--- config.mk ---
export PLATFORM = asap7
export DESIGN_NAME = uart_tx_async
export DESIGN_NICKNAME = d
export VERILOG_FILES = /design/src/rtl/uart_tx_async.sv
export SDC_FILE = /design/constraint.sdc
export NUM_CORES = 1
export LEC_CHECK = 0
export ABC_CLOCK_PERIOD_IN_PS = 405
export BUFFER_PORTS_ARGS = -buffer_cell BUFx2_ASAP7_75t_R
export CORE_MARGIN = 3
export CORE_UTILIZATION = 40
export CORNER = TC
export CTS_CLUSTER_DIAMETER = 20
export CTS_CLUSTER_SIZE = 20
export DETAILED_ROUTE_END_ITERATION = 8
export PLACE_DENSITY = 0.63
export SETUP_SLACK_MARGIN = 10.0
export SLEW_MARGIN = 20
export SYNTH_ARGS = -nofsm -noshare
export SYNTH_HDL_FRONTEND = slang
export SYNTH_SLANG_ARGS = --single-unit
--- constraint.sdc ---
# times in ps, capacitances in fF
create_clock -name clk -period 405 [get_ports clk]
set_clock_uncertainty 10 [all_clocks]
set_input_delay 0 -clock clk [delete_from_list [all_inputs] [get_ports clk]]
set_output_delay 0 -clock clk [all_outputs]
set_load 10 [all_outputs]
--- src/rtl/uart_tx_async.sv ---
// uart_tx_async: byte-to-frame UART transmitter (start, 7/8 data LSB first,
// optional even/odd parity, one stop), one bit per 16 baud_clock pulses.
// Ports: clk, reset_n (async, active low), baud_clock (16x enable),
//   bit8/parity_en/odd_n_even (frame config), tx_data, write_tx_byte,
//   fifo_empty, fifo_read_en (TX_FIFO=1 refill), tx, tx_ready, tx_idle.
module uart_tx_async #(
  parameter int TX_FIFO = 0
) (
  input  logic       clk,
  input  logic       reset_n,
  input  logic       baud_clock,
  input  logic       bit8,
  input  logic       parity_en,
  input  logic       odd_n_even,
  input  logic [7:0] tx_data,
  input  logic       write_tx_byte,
  input  logic       fifo_empty,
  output logic       fifo_read_en,
  output logic       tx,
  output logic       tx_ready,
  output logic       tx_idle
);

  typedef enum logic [2:0] {
    IDLE,
    START,
    DATA,
    PARITY,
    STOP
  } state_t;

  state_t     state, state_d;
  logic [3:0] bit_timer, timer_d;
  logic [2:0] bit_cnt, cnt_d;
  logic [7:0] shift, shift_d;
  logic [7:0] hold;
  logic       par, par_d, par_nx;
  logic       tx_d;
  logic       bit8_f, bit8_d;
  logic       pe_f, pe_d;
  logic       odd_f, odd_d;
  logic       load;
  logic       take;
  logic       rd_d;
  logic       last_bit;
  logic       boundary;

  localparam logic USE_FIFO = (TX_FIFO != 0);

  // last data bit index is 7 for 8-bit frames, 6 for 7-bit frames
  assign last_bit = (bit_cnt == {2'b11, bit8_f});
  assign boundary = &bit_timer;
  assign par_nx   = par ^ shift[0];

  // FIFO mode: pulse the pop, take the show-ahead data on the next clk
  assign take = USE_FIFO ? fifo_read_en : (write_tx_byte & tx_ready);
  assign rd_d = USE_FIFO & tx_ready & ~fifo_empty & ~fifo_read_en;

  assign tx_idle = (state == IDLE) & tx_ready;

  always_comb begin
    state_d = state;
    timer_d = bit_timer;
    cnt_d   = bit_cnt;
    shift_d = shift;
    par_d   = par;
    tx_d    = tx;
    bit8_d  = bit8_f;
    pe_d    = pe_f;
    odd_d   = odd_f;
    load    = 1'b0;
    if (baud_clock) begin
      timer_d = bit_timer + 4'd1;
      unique case (state)
        IDLE: begin
          timer_d = '0;
          tx_d    = 1'b1;
          load    = ~tx_ready;
        end
        START: begin
          if (boundary) begin
            state_d = DATA;
            tx_d    = shift[0];
            cnt_d   = '0;
          end
        end
        DATA: begin
          if (boundary) begin
            par_d   = par_nx;
            shift_d = {1'b0, shift[7:1]};
            if (last_bit) begin
              if (pe_f) begin
                state_d = PARITY;
                tx_d    = par_nx ^ odd_f;
              end else begin
                state_d = STOP;
                tx_d    = 1'b1;
              end
            end else begin
              cnt_d = bit_cnt + 3'd1;
              tx_d  = shift[1];
            end
          end
        end
        PARITY: begin
          if (boundary) begin
            state_d = STOP;
            tx_d    = 1'b1;
          end
        end
        STOP: begin
          if (boundary) begin
            if (tx_ready) state_d = IDLE;
            else          load    = 1'b1;
          end
        end
        default: begin
          state_d = IDLE;
          tx_d    = 1'b1;
        end
      endcase
      // frame start: shared by IDLE and back-to-back from STOP
      if (load) begin
        state_d = START;
        tx_d    = 1'b0;
        timer_d = '0;
        cnt_d   = '0;
        shift_d = hold;
        par_d   = 1'b0;
        bit8_d  = bit8;
        pe_d    = parity_en;
        odd_d   = odd_n_even;
      end
    end
  end

  always_ff @(posedge clk or negedge reset_n) begin
    if (!reset_n) begin
      state     <= IDLE;
      bit_timer <= '0;
      bit_cnt   <= '0;
      shift     <= '0;
      par       <= 1'b0;
      tx        <= 1'b1;
      bit8_f    <= 1'b1;
      pe_f      <= 1'b0;
      odd_f     <= 1'b0;
    end else begin
      state     <= state_d;
      bit_timer <= timer_d;
      bit_cnt   <= cnt_d;
      shift     <= shift_d;
      par       <= par_d;
      tx        <= tx_d;
      bit8_f    <= bit8_d;
      pe_f      <= pe_d;
      odd_f     <= odd_d;
    end
  end

  // load only fires with tx_ready=0, take only with tx_ready=1
  always_ff @(posedge clk or negedge reset_n) begin
    if (!reset_n) begin
      hold         <= '0;
      tx_ready     <= 1'b1;
      fifo_read_en <= 1'b0;
    end else begin
      fifo_read_en <= rd_d;
      if (load) begin
        tx_ready <= 1'b1;
      end else if (take) begin
        hold     <= tx_data;
        tx_ready <= 1'b0;
      end
    end
  end

endmodule

==> flow_summary.ini, run 1 <==
[run_status]
status = completed

[critical_path]
criticalPathCategory = flip-flop to flip-flop
rr_worst_depth = 6
cp.required_ps = 430
r2r_start = bit_timer[0]
cp-startpoint = bit_timer[0]
crit_end = bit8_f
cp-end-kind = flip-flop
startpoint_type = flip-flop
r2r_slack_ps = 63
crit_fanout = 17
worstPathArrival_ps = 367
r2r-end = bit8_f

[sta]
rsz0062_at_grt = no
slew_headroom = 0.5543
timing.fmax_ghz = 2.924
drv_slew = 0
tightest_slew_ps = 142.6
hold_violations = 0
period_needed_ps = 342.0
whs_ps = 3.268
fin_tns_setup_ps = 0
period_share = 0.8445
setup-violations-final = 0

[logic_synthesis]
synth_cell_types = 37
ys_top_cells_by_area = DFFASRHQNx1 (45%), AO21x1 (10%), AND3x1 (5.5%)
avgSynthCellArea_um2 = 0.1410
synthTopCellsByCount = DFFASRHQNx1 (32), AO21x1 (31), INVx1 (24), AND3x1 (17), NAND2x1 (17)
synth_flop_cell = DFFASRHQNx1
yosysSeqAreaShare = 0.4505
post-synth-top-count-cell = DFFASRHQNx1
ys_ff_latch = 32
yosysTopAreaCell = DFFASRHQNx1
synth_async_sr_flop_share = 1.000
yosysWarnings = 1
synthCells = 191
synthDominantCellAreaShare = 0.4505
synth_area_um2 = 26.93

[cells_and_area]
design_area_um2 = 34.58
drive_gt1_frac = 0.3706
regArea_um2 = 12.13
nFillCells = 385
final_util = 0.5417
area_growth_pct = 28.43
num-nets-final = 301
multi_input_area_um2 = 12.44
antenna_cells = 0

[floorplan]
rows = 29
io-pin-count = 20
initial_core_util = 0.4218
die_h_um = 14.21
dieWidth_um = 14.21
die-area_um2 = 201.8
core_um2 = 63.85

[route]
ant_nets = 0
wl_um = 532
wl_per_cell_um = 1.547
num_vias = 2033
drt_iter0_drc = 39
firstDrtPassIters = 4
drc_errors = 0
vias_per_cell = 5.910

[place]
place_area_um2 = 30.21
io_buffers = 17
gp_congestion = 0.5464
hpwl_um = 355.1

[clock_network]
htree_levels = 2
clock_sinks = 32
worstSkewPairLatency_ps = 51
cts_max_path_buffers = 2
cts.clk_slew.worst_paths_ps = 30
cts_tree = built
cts_setup_buffers = 0
ctsResizeCount = 0
cts_root_buffer = BUFx2
cts_inserted_buffers = 5

[global_route]
grt_pass1_wl_um = 878
gr-total-overflow = 0
grt_max_degree = 31
grt_use_total = 0.03368
grt_pass1_vias = 1859

[power]
p_leak_nw = 23.43
power.total_mw = 0.4977
powerDensity_nw_per_um2 = 14390
ir_drop_v = 0.002477

[run]
cap_viol_max_count = 0

[worst_hold_path]
hp-class = input pin to flip-flop
## metrics by stage
| step | setup WS (ps) | cells |
|---|---|---|
| finish | 62.96 | 344 |
| global placement | 88.75 | 289 |
| global route | 50.72 | 344 |
| detailed placement | 87.85 | 289 |
| CTS | 63.64 | 344 |
| floorplan | 108.4 | 222 |
## sequential cells by signal, indices dropped and copies added (netlist names)
name and count:
bit8_f 1, par 1, hold 8, odd_f 1, bit_cnt 3, pe_f 1, shift 8, tx 1
bit_timer 4, state 3, tx_ready 1
## timing repair
item | CTS | global route
hold buffers | 47 | 0
hold endpoints to repair | 50 | 0
setup endpoints to repair | 0 | 0
## critical path, cell delays in order (launching register included)
cell and delay, ps:
DFFASRHQNx1 84, OR4x2 66, AO211x2 54, OR2x2 51, NAND2x1 16, OA21x2 23
BUFx2 17
## layout by cell type (no fill, tap or decap)
cell	count
AND2x2	2
AND3x1	17
AND4x1	3
AND4x2	1
AND5x1	2
AO211x2	1
AO21x1	31
AO221x2	1
AO31x2	1
AO32x1	2
AOI21x1	4
BUFx10	2
BUFx2	69
BUFx3	1
BUFx8	1
DFFASRHQNx1	32
INVx1	24
INVx2	1
INVx3	1
NAND2x1	17
NAND3x1	1
NOR2x1	2
NOR2x2	1
NOR3x1	1
OA211x2	8
OA21x2	8
OAI21x1	5
OAI22x1	1
OR2x2	2
OR2x4	2
OR3x1	4
OR4x2	1
OR5x1	1
TIEHIx1	32
TIELOx1	1
XNOR2x2	2
XOR2x2	1
## layer usage
metal	GRT usage	vias up	wire, um
M1	-	811	-
M2	0.07313	1126	205
M3	0.06277	83	258
M4	0.01291	13	42
M5	0.01574	0	26
M6	0	0	0
M7	0	-	0
## final cells by class
cell class,count,share of cell area
Clock buffer,8,0.02740
Inverter,26,0.03415
Multi-Input combinational cell,122,0.3596
Sequential cell,32,0.3508
Tap cell,58,0.04890
Tie cell,33,0.04174
Timing Repair Buffer,65,0.1374
## cell families after synthesis
kind of cell / count (synthesis) / synth area share
buffers and inverters: 35 / 0.08446
AO/OA/AOI/OAI: 62 / 0.2420
other: 2 / 0.003249
AND/OR/NAND/NOR: 57 / 0.2019
flip-flops: 32 / 0.4505
XOR/XNOR: 3 / 0.01787
## how the worst min path moves through the flow
stage	start	endpoint	slack, ps	cells past startpoint
floorplan	reset_n	bit8_f	-37	0
global placement	odd_n_even	odd_f	17	2
detailed placement	odd_n_even	odd_f	17	2
CTS	write_tx_byte	hold[2]	0.08	4
global route	write_tx_byte	hold[2]	1	4
finish	write_tx_byte	hold[2]	3	4
## power by group
| part | leakage (nW) | total, mW | switching (mW) | internal, mW |
|---|---|---|---|---|
| sequential | 5.31 | 0.180 | 0.0394 | 0.141 |
| clock | 1.19 | 0.0728 | 0.0314 | 0.0413 |
| combinational | 16.9 | 0.245 | 0.126 | 0.119 |
| total | 23.4 | 0.498 | 0.196 | 0.301 |
(Power assumes the default switching activity.)
==> run 2, diff against run 1 <==
--- a/config.mk
+++ b/config.mk
@@ -5,7 +5,8 @@
 export SDC_FILE = /design/constraint.sdc
 export NUM_CORES = 1
 export LEC_CHECK = 0
-export ABC_CLOCK_PERIOD_IN_PS = 405
+export ABC_AREA = 1
+export ABC_CLOCK_PERIOD_IN_PS = 300
 export BUFFER_PORTS_ARGS = -buffer_cell BUFx2_ASAP7_75t_R
 export CORE_MARGIN = 3
 export CORE_UTILIZATION = 40
@@ -13,7 +14,7 @@
 export CTS_CLUSTER_DIAMETER = 20
 export CTS_CLUSTER_SIZE = 20
 export DETAILED_ROUTE_END_ITERATION = 8
-export PLACE_DENSITY = 0.63
+export PLACE_DENSITY = 0.64
 export SETUP_SLACK_MARGIN = 10.0
 export SLEW_MARGIN = 20
 export SYNTH_ARGS = -nofsm -noshare
==> constraint.sdc (replaced) <==
# times in ps, capacitances in fF
create_clock -name clk -period 300 [get_ports clk]
set_clock_uncertainty 10 [all_clocks]
set_input_delay 0 -clock clk [delete_from_list [all_inputs] [get_ports clk]]
set_output_delay 0 -clock clk [all_outputs]
set_load 10 [all_outputs]
==> run 2 against run 1 <==
Register-to-register slack lost 48 ps. Non-clock buffer count up 16. First-iteration DRC count down 2.6%. Design area up 19%. Synthesized area grew 16%. Fmax up 20%. Die area grew 9.0%. Clock power increased by 5.9%. Via count rose by 9.7%. Power up 64%.
==> flow_summary.ini, run 2 <==
[clock_network]
cts_tree = built
cts_inserted_buffers = 5
htree_levels = 2
worstSkewPairLatency_ps = 52
clock_sinks = 32
cts_max_path_buffers = 2
cts_root_buffer = BUFx2
cts.clk_slew.worst_paths_ps = 32

[sta]
hold_violations = 0
rsz0062_at_grt = yes
setup-violations-final = 0
period_needed_ps = 285.3
drv_slew = 0
period_share = 0.9511
timing.fmax_ghz = 3.505
tightest_slew_ps = 149.7
slew_headroom = 0.5322

[worst_hold_path]
hp-class = input pin to flip-flop

[route]
drc_errors = 0
routed-wl-m4_um = 46
ant_nets = 0
wl_m3_um = 282
firstDrtPassIters = 2
num_vias = 2230
drt_iter0_drc = 38
vias_per_cell = 5.506
wl_um = 591
wl_per_cell_um = 1.459
routed.top_layer = M5
wl_m2_um = 238

[critical_path]
crit_fanout = 8
startpoint_type = flip-flop
path_delay_family = simple AND/OR/NAND/NOR gates
worstPathArrival_ps = 309
path_cells = NOR3x2 > AOI21x1 > NOR2x2 > NAND2x2 > BUFx6f > NAND3x1 > NAND2x1
cp.required_ps = 323
crit_slowest_cell = DFFASRHQNx1
cp-end-kind = flip-flop
r2r_slack_ps = 15
crit_buf_inv = 1
critPathMaxStageDelay_ps = 83
criticalPathCategory = flip-flop to flip-flop

[logic_synthesis]
synthCells = 228
synth_compound_area_frac = 0.2010
synth_area_um2 = 31.19
synth-adder-area-share = 0
synth_async_sr_flop_share = 1.000
synthDominantCellAreaShare = 0.3890
synth_xor_area_frac = 0.01029
synth_comb_area_leader = simple AND/OR/NAND/NOR gates
synthTopCellsByCount = NAND2x1 (44), DFFASRHQNx1 (32), INVx1 (31), OAI21x1 (30), NOR2x1 (22)
post-synth-top-count-cell = NAND2x1
yosysWarnings = 1
ys_ff_latch = 32
yosysTopAreaCell = DFFASRHQNx1
synth-simple-area-share = 0.3305
avgSynthCellArea_um2 = 0.1368
ys_top_cells_by_area = DFFASRHQNx1 (39%), NAND2x1 (12%), OAI21x1 (11%)
synth_flop_cell = DFFASRHQNx1
synth_cell_types = 27
yosysSeqAreaShare = 0.3890

[power]
powerDensity_nw_per_um2 = 19860
ir_drop_v = 0.005469
p_leak_nw = 28.31
power.total_mw = 0.8166

[cells_and_area]
num-nets-final = 359
drive_gt1_frac = 0.3528
antenna_cells = 0
final_common_cell = BUFx2
final_util = 0.5581
area_growth_pct = 31.84
final_cell_mix = BUFx2 (65), NAND2x1 (45), DFFASRHQNx1 (32), TIEHIx1 (32), INVx1 (31)
nFillCells = 409
largest_registers = hold x8, shift x8, bit_timer x4

[floorplan]
initial_core_util = 0.4233
io-pin-count = 20
rows = 31
die_h_um = 14.83
die-area_um2 = 219.9
dieWidth_um = 14.83
core_um2 = 73.67

[run]
cap_viol_max_count = 0

[run_status]
status = completed

[global_route]
gr-total-overflow = 0
grt_pass1_vias = 2114
grt_use_total = 0.03278
grt_pass1_wl_um = 969
grt_max_degree = 30

[place]
gp_congestion = 0.5081
hpwl_um = 419.8
io_buffers = 17
## run 2: stage by stage
step	hold WS, ps	setup slack [ps]	setup TNS, ps	cells	cell area [um^2]
6_report	3.263	14.66	0	405	41.12
3_5_place_dp	17.17	10.66	0	347	36.30
2_1_floorplan	-36.67	-13.34	-129.0	259	32.56
3_3_place_gp	17.15	12.61	0	347	36.30
4_1_cts	1.487	15.67	0	401	40.50
5_1_grt	1.443	5.402	0	405	41.12
## run 2: routing by layer
metal,track usage,up-vias
M7,0,-
M6,0,0
M5,0.01153,0
M4,0.01659,15
M3,0.06200,70
M2,0.06963,1225
M1,-,920
## run 2: final cells by class
cell class / instances / area, um^2 / share of cell area
clock buffers: 7 / 0.6415 / 0.01560
repair buffers: 81 / 6.488 / 0.1578
multi-input cells: 156 / 17.04 / 0.4145
well taps: 62 / 1.808 / 0.04397
inverters: 34 / 1.560 / 0.03794
tie cells: 33 / 1.443 / 0.03511
flip-flops and latches: 32 / 12.13 / 0.2950
## run 2: cell families after synthesis
group | Yosys count
and+or+nand+nor | 97
xor gates and xnor gates | 2
other | 2
DFF | 32
AOI/OAI and AO/OA | 56
buffers and inverters | 39
## run 2: worst min-delay path, stage by stage
cell,delay (ps)
BUFx2,13
BUFx2,23
BUFx2,24
OAI21x1,9
OA21x2,16
## run 2: final timing paths
path | endpoint | from | depth (start not counted)
setup / recovery | bit_cnt[2] | bit_timer[0] | 7
hold / removal | bit_timer[1] | baud_clock | 5
setup reg to reg | bit_cnt[2] | bit_timer[0] | 7
hold reg to reg | shift[7] | shift[7] | 1
max in group asynchronous | shift[1] | reset_n | 6
min in group asynchronous | tx_ready | reset_n | 6
## run 2: repair_timing
| action | in CTS | in global routing |
|---|---|---|
| hold buffers | 42 | 0 |
| hold endpoints to repair | 48 | 0 |
| gates cloned | 0 | 1 |
| setup buffers | 5 | 3 |
| gates resized for setup | 1 | 7 |
| pin swaps | 1 | 3 |
| endpoints found under the setup margin | 9 | 11 |
## run 2: report_power, final
part	switching, mW	leakage (nW)	internal, mW
Clock	0.0430	0.716	0.0342
Combinational	0.296	22.1	0.210
Sequential	0.0424	5.46	0.191
Total	0.381	28.3	0.435
==> run 3, diff against run 2 <==
--- a/config.mk
+++ b/config.mk
@@ -8,7 +8,6 @@
 export ABC_AREA = 1
 export ABC_CLOCK_PERIOD_IN_PS = 300
 export BUFFER_PORTS_ARGS = -buffer_cell BUFx2_ASAP7_75t_R
-export CORE_MARGIN = 3
 export CORE_UTILIZATION = 40
 export CORNER = TC
 export CTS_CLUSTER_DIAMETER = 20
==> constraint.sdc (replaced) <==
# times in ps, capacitances in fF
create_clock -name clk -period 300 [get_ports clk]
set_clock_uncertainty 10 [all_clocks]
set_input_delay 60 -clock clk [delete_from_list [all_inputs] [get_ports clk]]
set_output_delay 60 -clock clk [all_outputs]
set_load 10 [all_outputs]
==> run 3 against run 2 <==
Sequential power is essentially flat. Via count fell by 5.4%. Utilization is 4.1 points lower. Die area shrank 47%. Register-to-register slack is essentially flat. Final cell count decreased by 7.4%. Critical endpoint is now tx_idle. First-iteration DRC count rose by 18%. Hold slack gained 9.3 ps. Clock power is 23% higher.
==> flow_summary.ini, run 3 (synthesized netlist as in run 2, its figures left out) <==
[floorplan]
initial_core_util = 0.4101
io-pin-count = 20
rows = 32
die_h_um = 10.83
dieWidth_um = 10.83
core_um2 = 76.05
die-area_um2 = 117.3

[sta]
setup-violations-final = 0
tightest_slew_ps = 149.1
period_needed_ps = 299.6
period_share = 0.9987
whs_ps = 12.52
drv_slew = 0
slew_headroom = 0.5342
timing.fmax_ghz = 3.338
hold_violations = 0
rsz0062_at_grt = yes
fin_tns_setup_ps = 0

[power]
clkPwrFrac = 0.112
ir_drop_v = 0.005237
powerDensity_nw_per_um2 = 21480
switchingPower_mw = 0.3890
p_leak_nw = 27.08
pwr-share-comb = 0.612
power.internal_mw = 0.4561
sw_frac_of_total = 0.4603
pwr-share-seq = 0.276

[run]
cap_viol_max_count = 0

[clock_network]
ctsHoldBuffers = 0
cts_inserted_buffers = 5
htree_levels = 2
cts_max_path_buffers = 2
cts.clk_slew.worst_paths_ps = 35
worstSkewPairLatency_ps = 53
clock_sinks = 32
cts_tree = built
cts_root_buffer = BUFx2

[critical_path]
path_delay_family = buffers and inverters
cp.required_ps = 230
criticalPathCategory = flip-flop to output port
r2r-end = shift[3]
cp.depth = 6
startpoint_type = flip-flop
path_cells = INVx1 > BUFx3 > NOR2x1 > NAND2x1 > INVx1 > BUFx6f
rr_worst_depth = 10
critPathMaxStageDelay_ps = 68
crit_buf_inv = 4
cpMostUsedCell = INVx1
worstPathArrival_ps = 230
cp-end-kind = output port
cp-startpoint = state[0]
r2r_slack_ps = 13
r2r_start = state[1]
crit_fanout = 3
crit_slowest_cell = DFFASRHQNx1
crit_end = tx_idle

[route]
ant_nets = 0
drc_errors = 0
num_vias = 2110
firstDrtPassIters = 2
wl_per_cell_um = 1.392
vias_per_cell = 5.627
drt_iter0_drc = 45
wl_um = 522

[cells_and_area]
final_cell_mix = NAND2x1 (40), DFFASRHQNx1 (32), TIEHIx1 (32), INVx1 (31), OAI21x1 (30)
final_util = 0.5174
num-nets-final = 326
antenna_cells = 0
drive_gt1_frac = 0.3023
final_common_cell = NAND2x1
largest_registers = hold x8, shift x8, bit_timer x4
area_growth_pct = 26.18

[global_route]
grt_max_degree = 33
gr-total-overflow = 0
grt_use_total = 0.05954
grt_pass1_wl_um = 877
grt_pass1_vias = 1990

[place]
gp_congestion = 0.5329
io_buffers = 17
hpwl_um = 385.5

[run_status]
status = completed

[worst_hold_path]
hp-class = input pin to flip-flop
==> run 3: cell types whose count changed in the layout (fill, tap and decap cells not counted) <==
| cell | previous run | this run |
|---|---|---|
| BUFx2 | 65 | 21 |
| BUFx3 | 17 | 29 |
| NAND2x1 | 45 | 40 |
| NAND2x2 | 3 | 7 |
| BUFx10 | 1 | 2 |
| BUFx4f | 1 | 0 |
| INVx5 | 0 | 1 |
==> run 3: final cells by class <==
cell class / instances / area, um^2
clock buffer: 7 / 0.7727
clock inverter: 1 / 0.1021
fill: 417 / 36.70
inverter: 34 / 1.560
multi-input combinational: 155 / 17.19
sequential: 32 / 12.13
tap: 64 / 1.866
tie: 33 / 1.443
timing repair buffer: 49 / 4.287
==> run 3: worst min-delay path by stage <==
stage,start,to,cells past startpoint
CTS,tx_data[4],hold[4],2
detailed placement,shift[7],shift[7],1
global placement,shift[7],shift[7],1
floorplan,reset_n,bit8_f,0
global route,tx_data[4],hold[4],2
finish,tx_data[7],hold[7],2
==> run 3: timing repair <==
| action | CTS | global route |
|---|---|---|
| cloned | 0 | 1 |
| setup endpoints to repair | 5 | 14 |
| resized for setup | 4 | 7 |
| pin swaps | 4 | 6 |
| setup buffers | 9 | 6 |
==> run 3: metrics by stage <==
stage | instance area (um^2) | setup WS (ps) | std cells | power (mW)
2_1_floorplan | 32.56 | -13.34 | 259 | 0.6205
3_3_place_gp | 36.65 | 8.758 | 351 | 0.6939
3_5_place_dp | 36.65 | 11.14 | 351 | 0.6968
4_1_cts | 38.45 | -3.022 | 368 | 0.8193
5_1_grt | 39.35 | -8.518 | 375 | 0.8802
6_report | 39.35 | 0.3990 | 375 | 0.8451
==> run 3: power by group through the flow <==
stage               clock network, mW  registers, mW  logic, mW
floorplan                           0          0.238      0.383
global placement                    0          0.240      0.454
detailed placement                  0          0.240      0.457
CTS                            0.0962          0.235      0.488
global route                   0.0998          0.237      0.544
finish                         0.0949          0.233      0.517
==> run 3: layer usage <==
metal | global-route usage | vias to the layer above | wire, um
M1 | - | 854 | -
M2 | 0.1379 | 1182 | 217
M3 | 0.1180 | 59 | 262
M4 | 0.02055 | 15 | 30
M5 | 0.01399 | 0 | 12
M6 | 0 | 0 | 0
M7 | 0 | - | 0
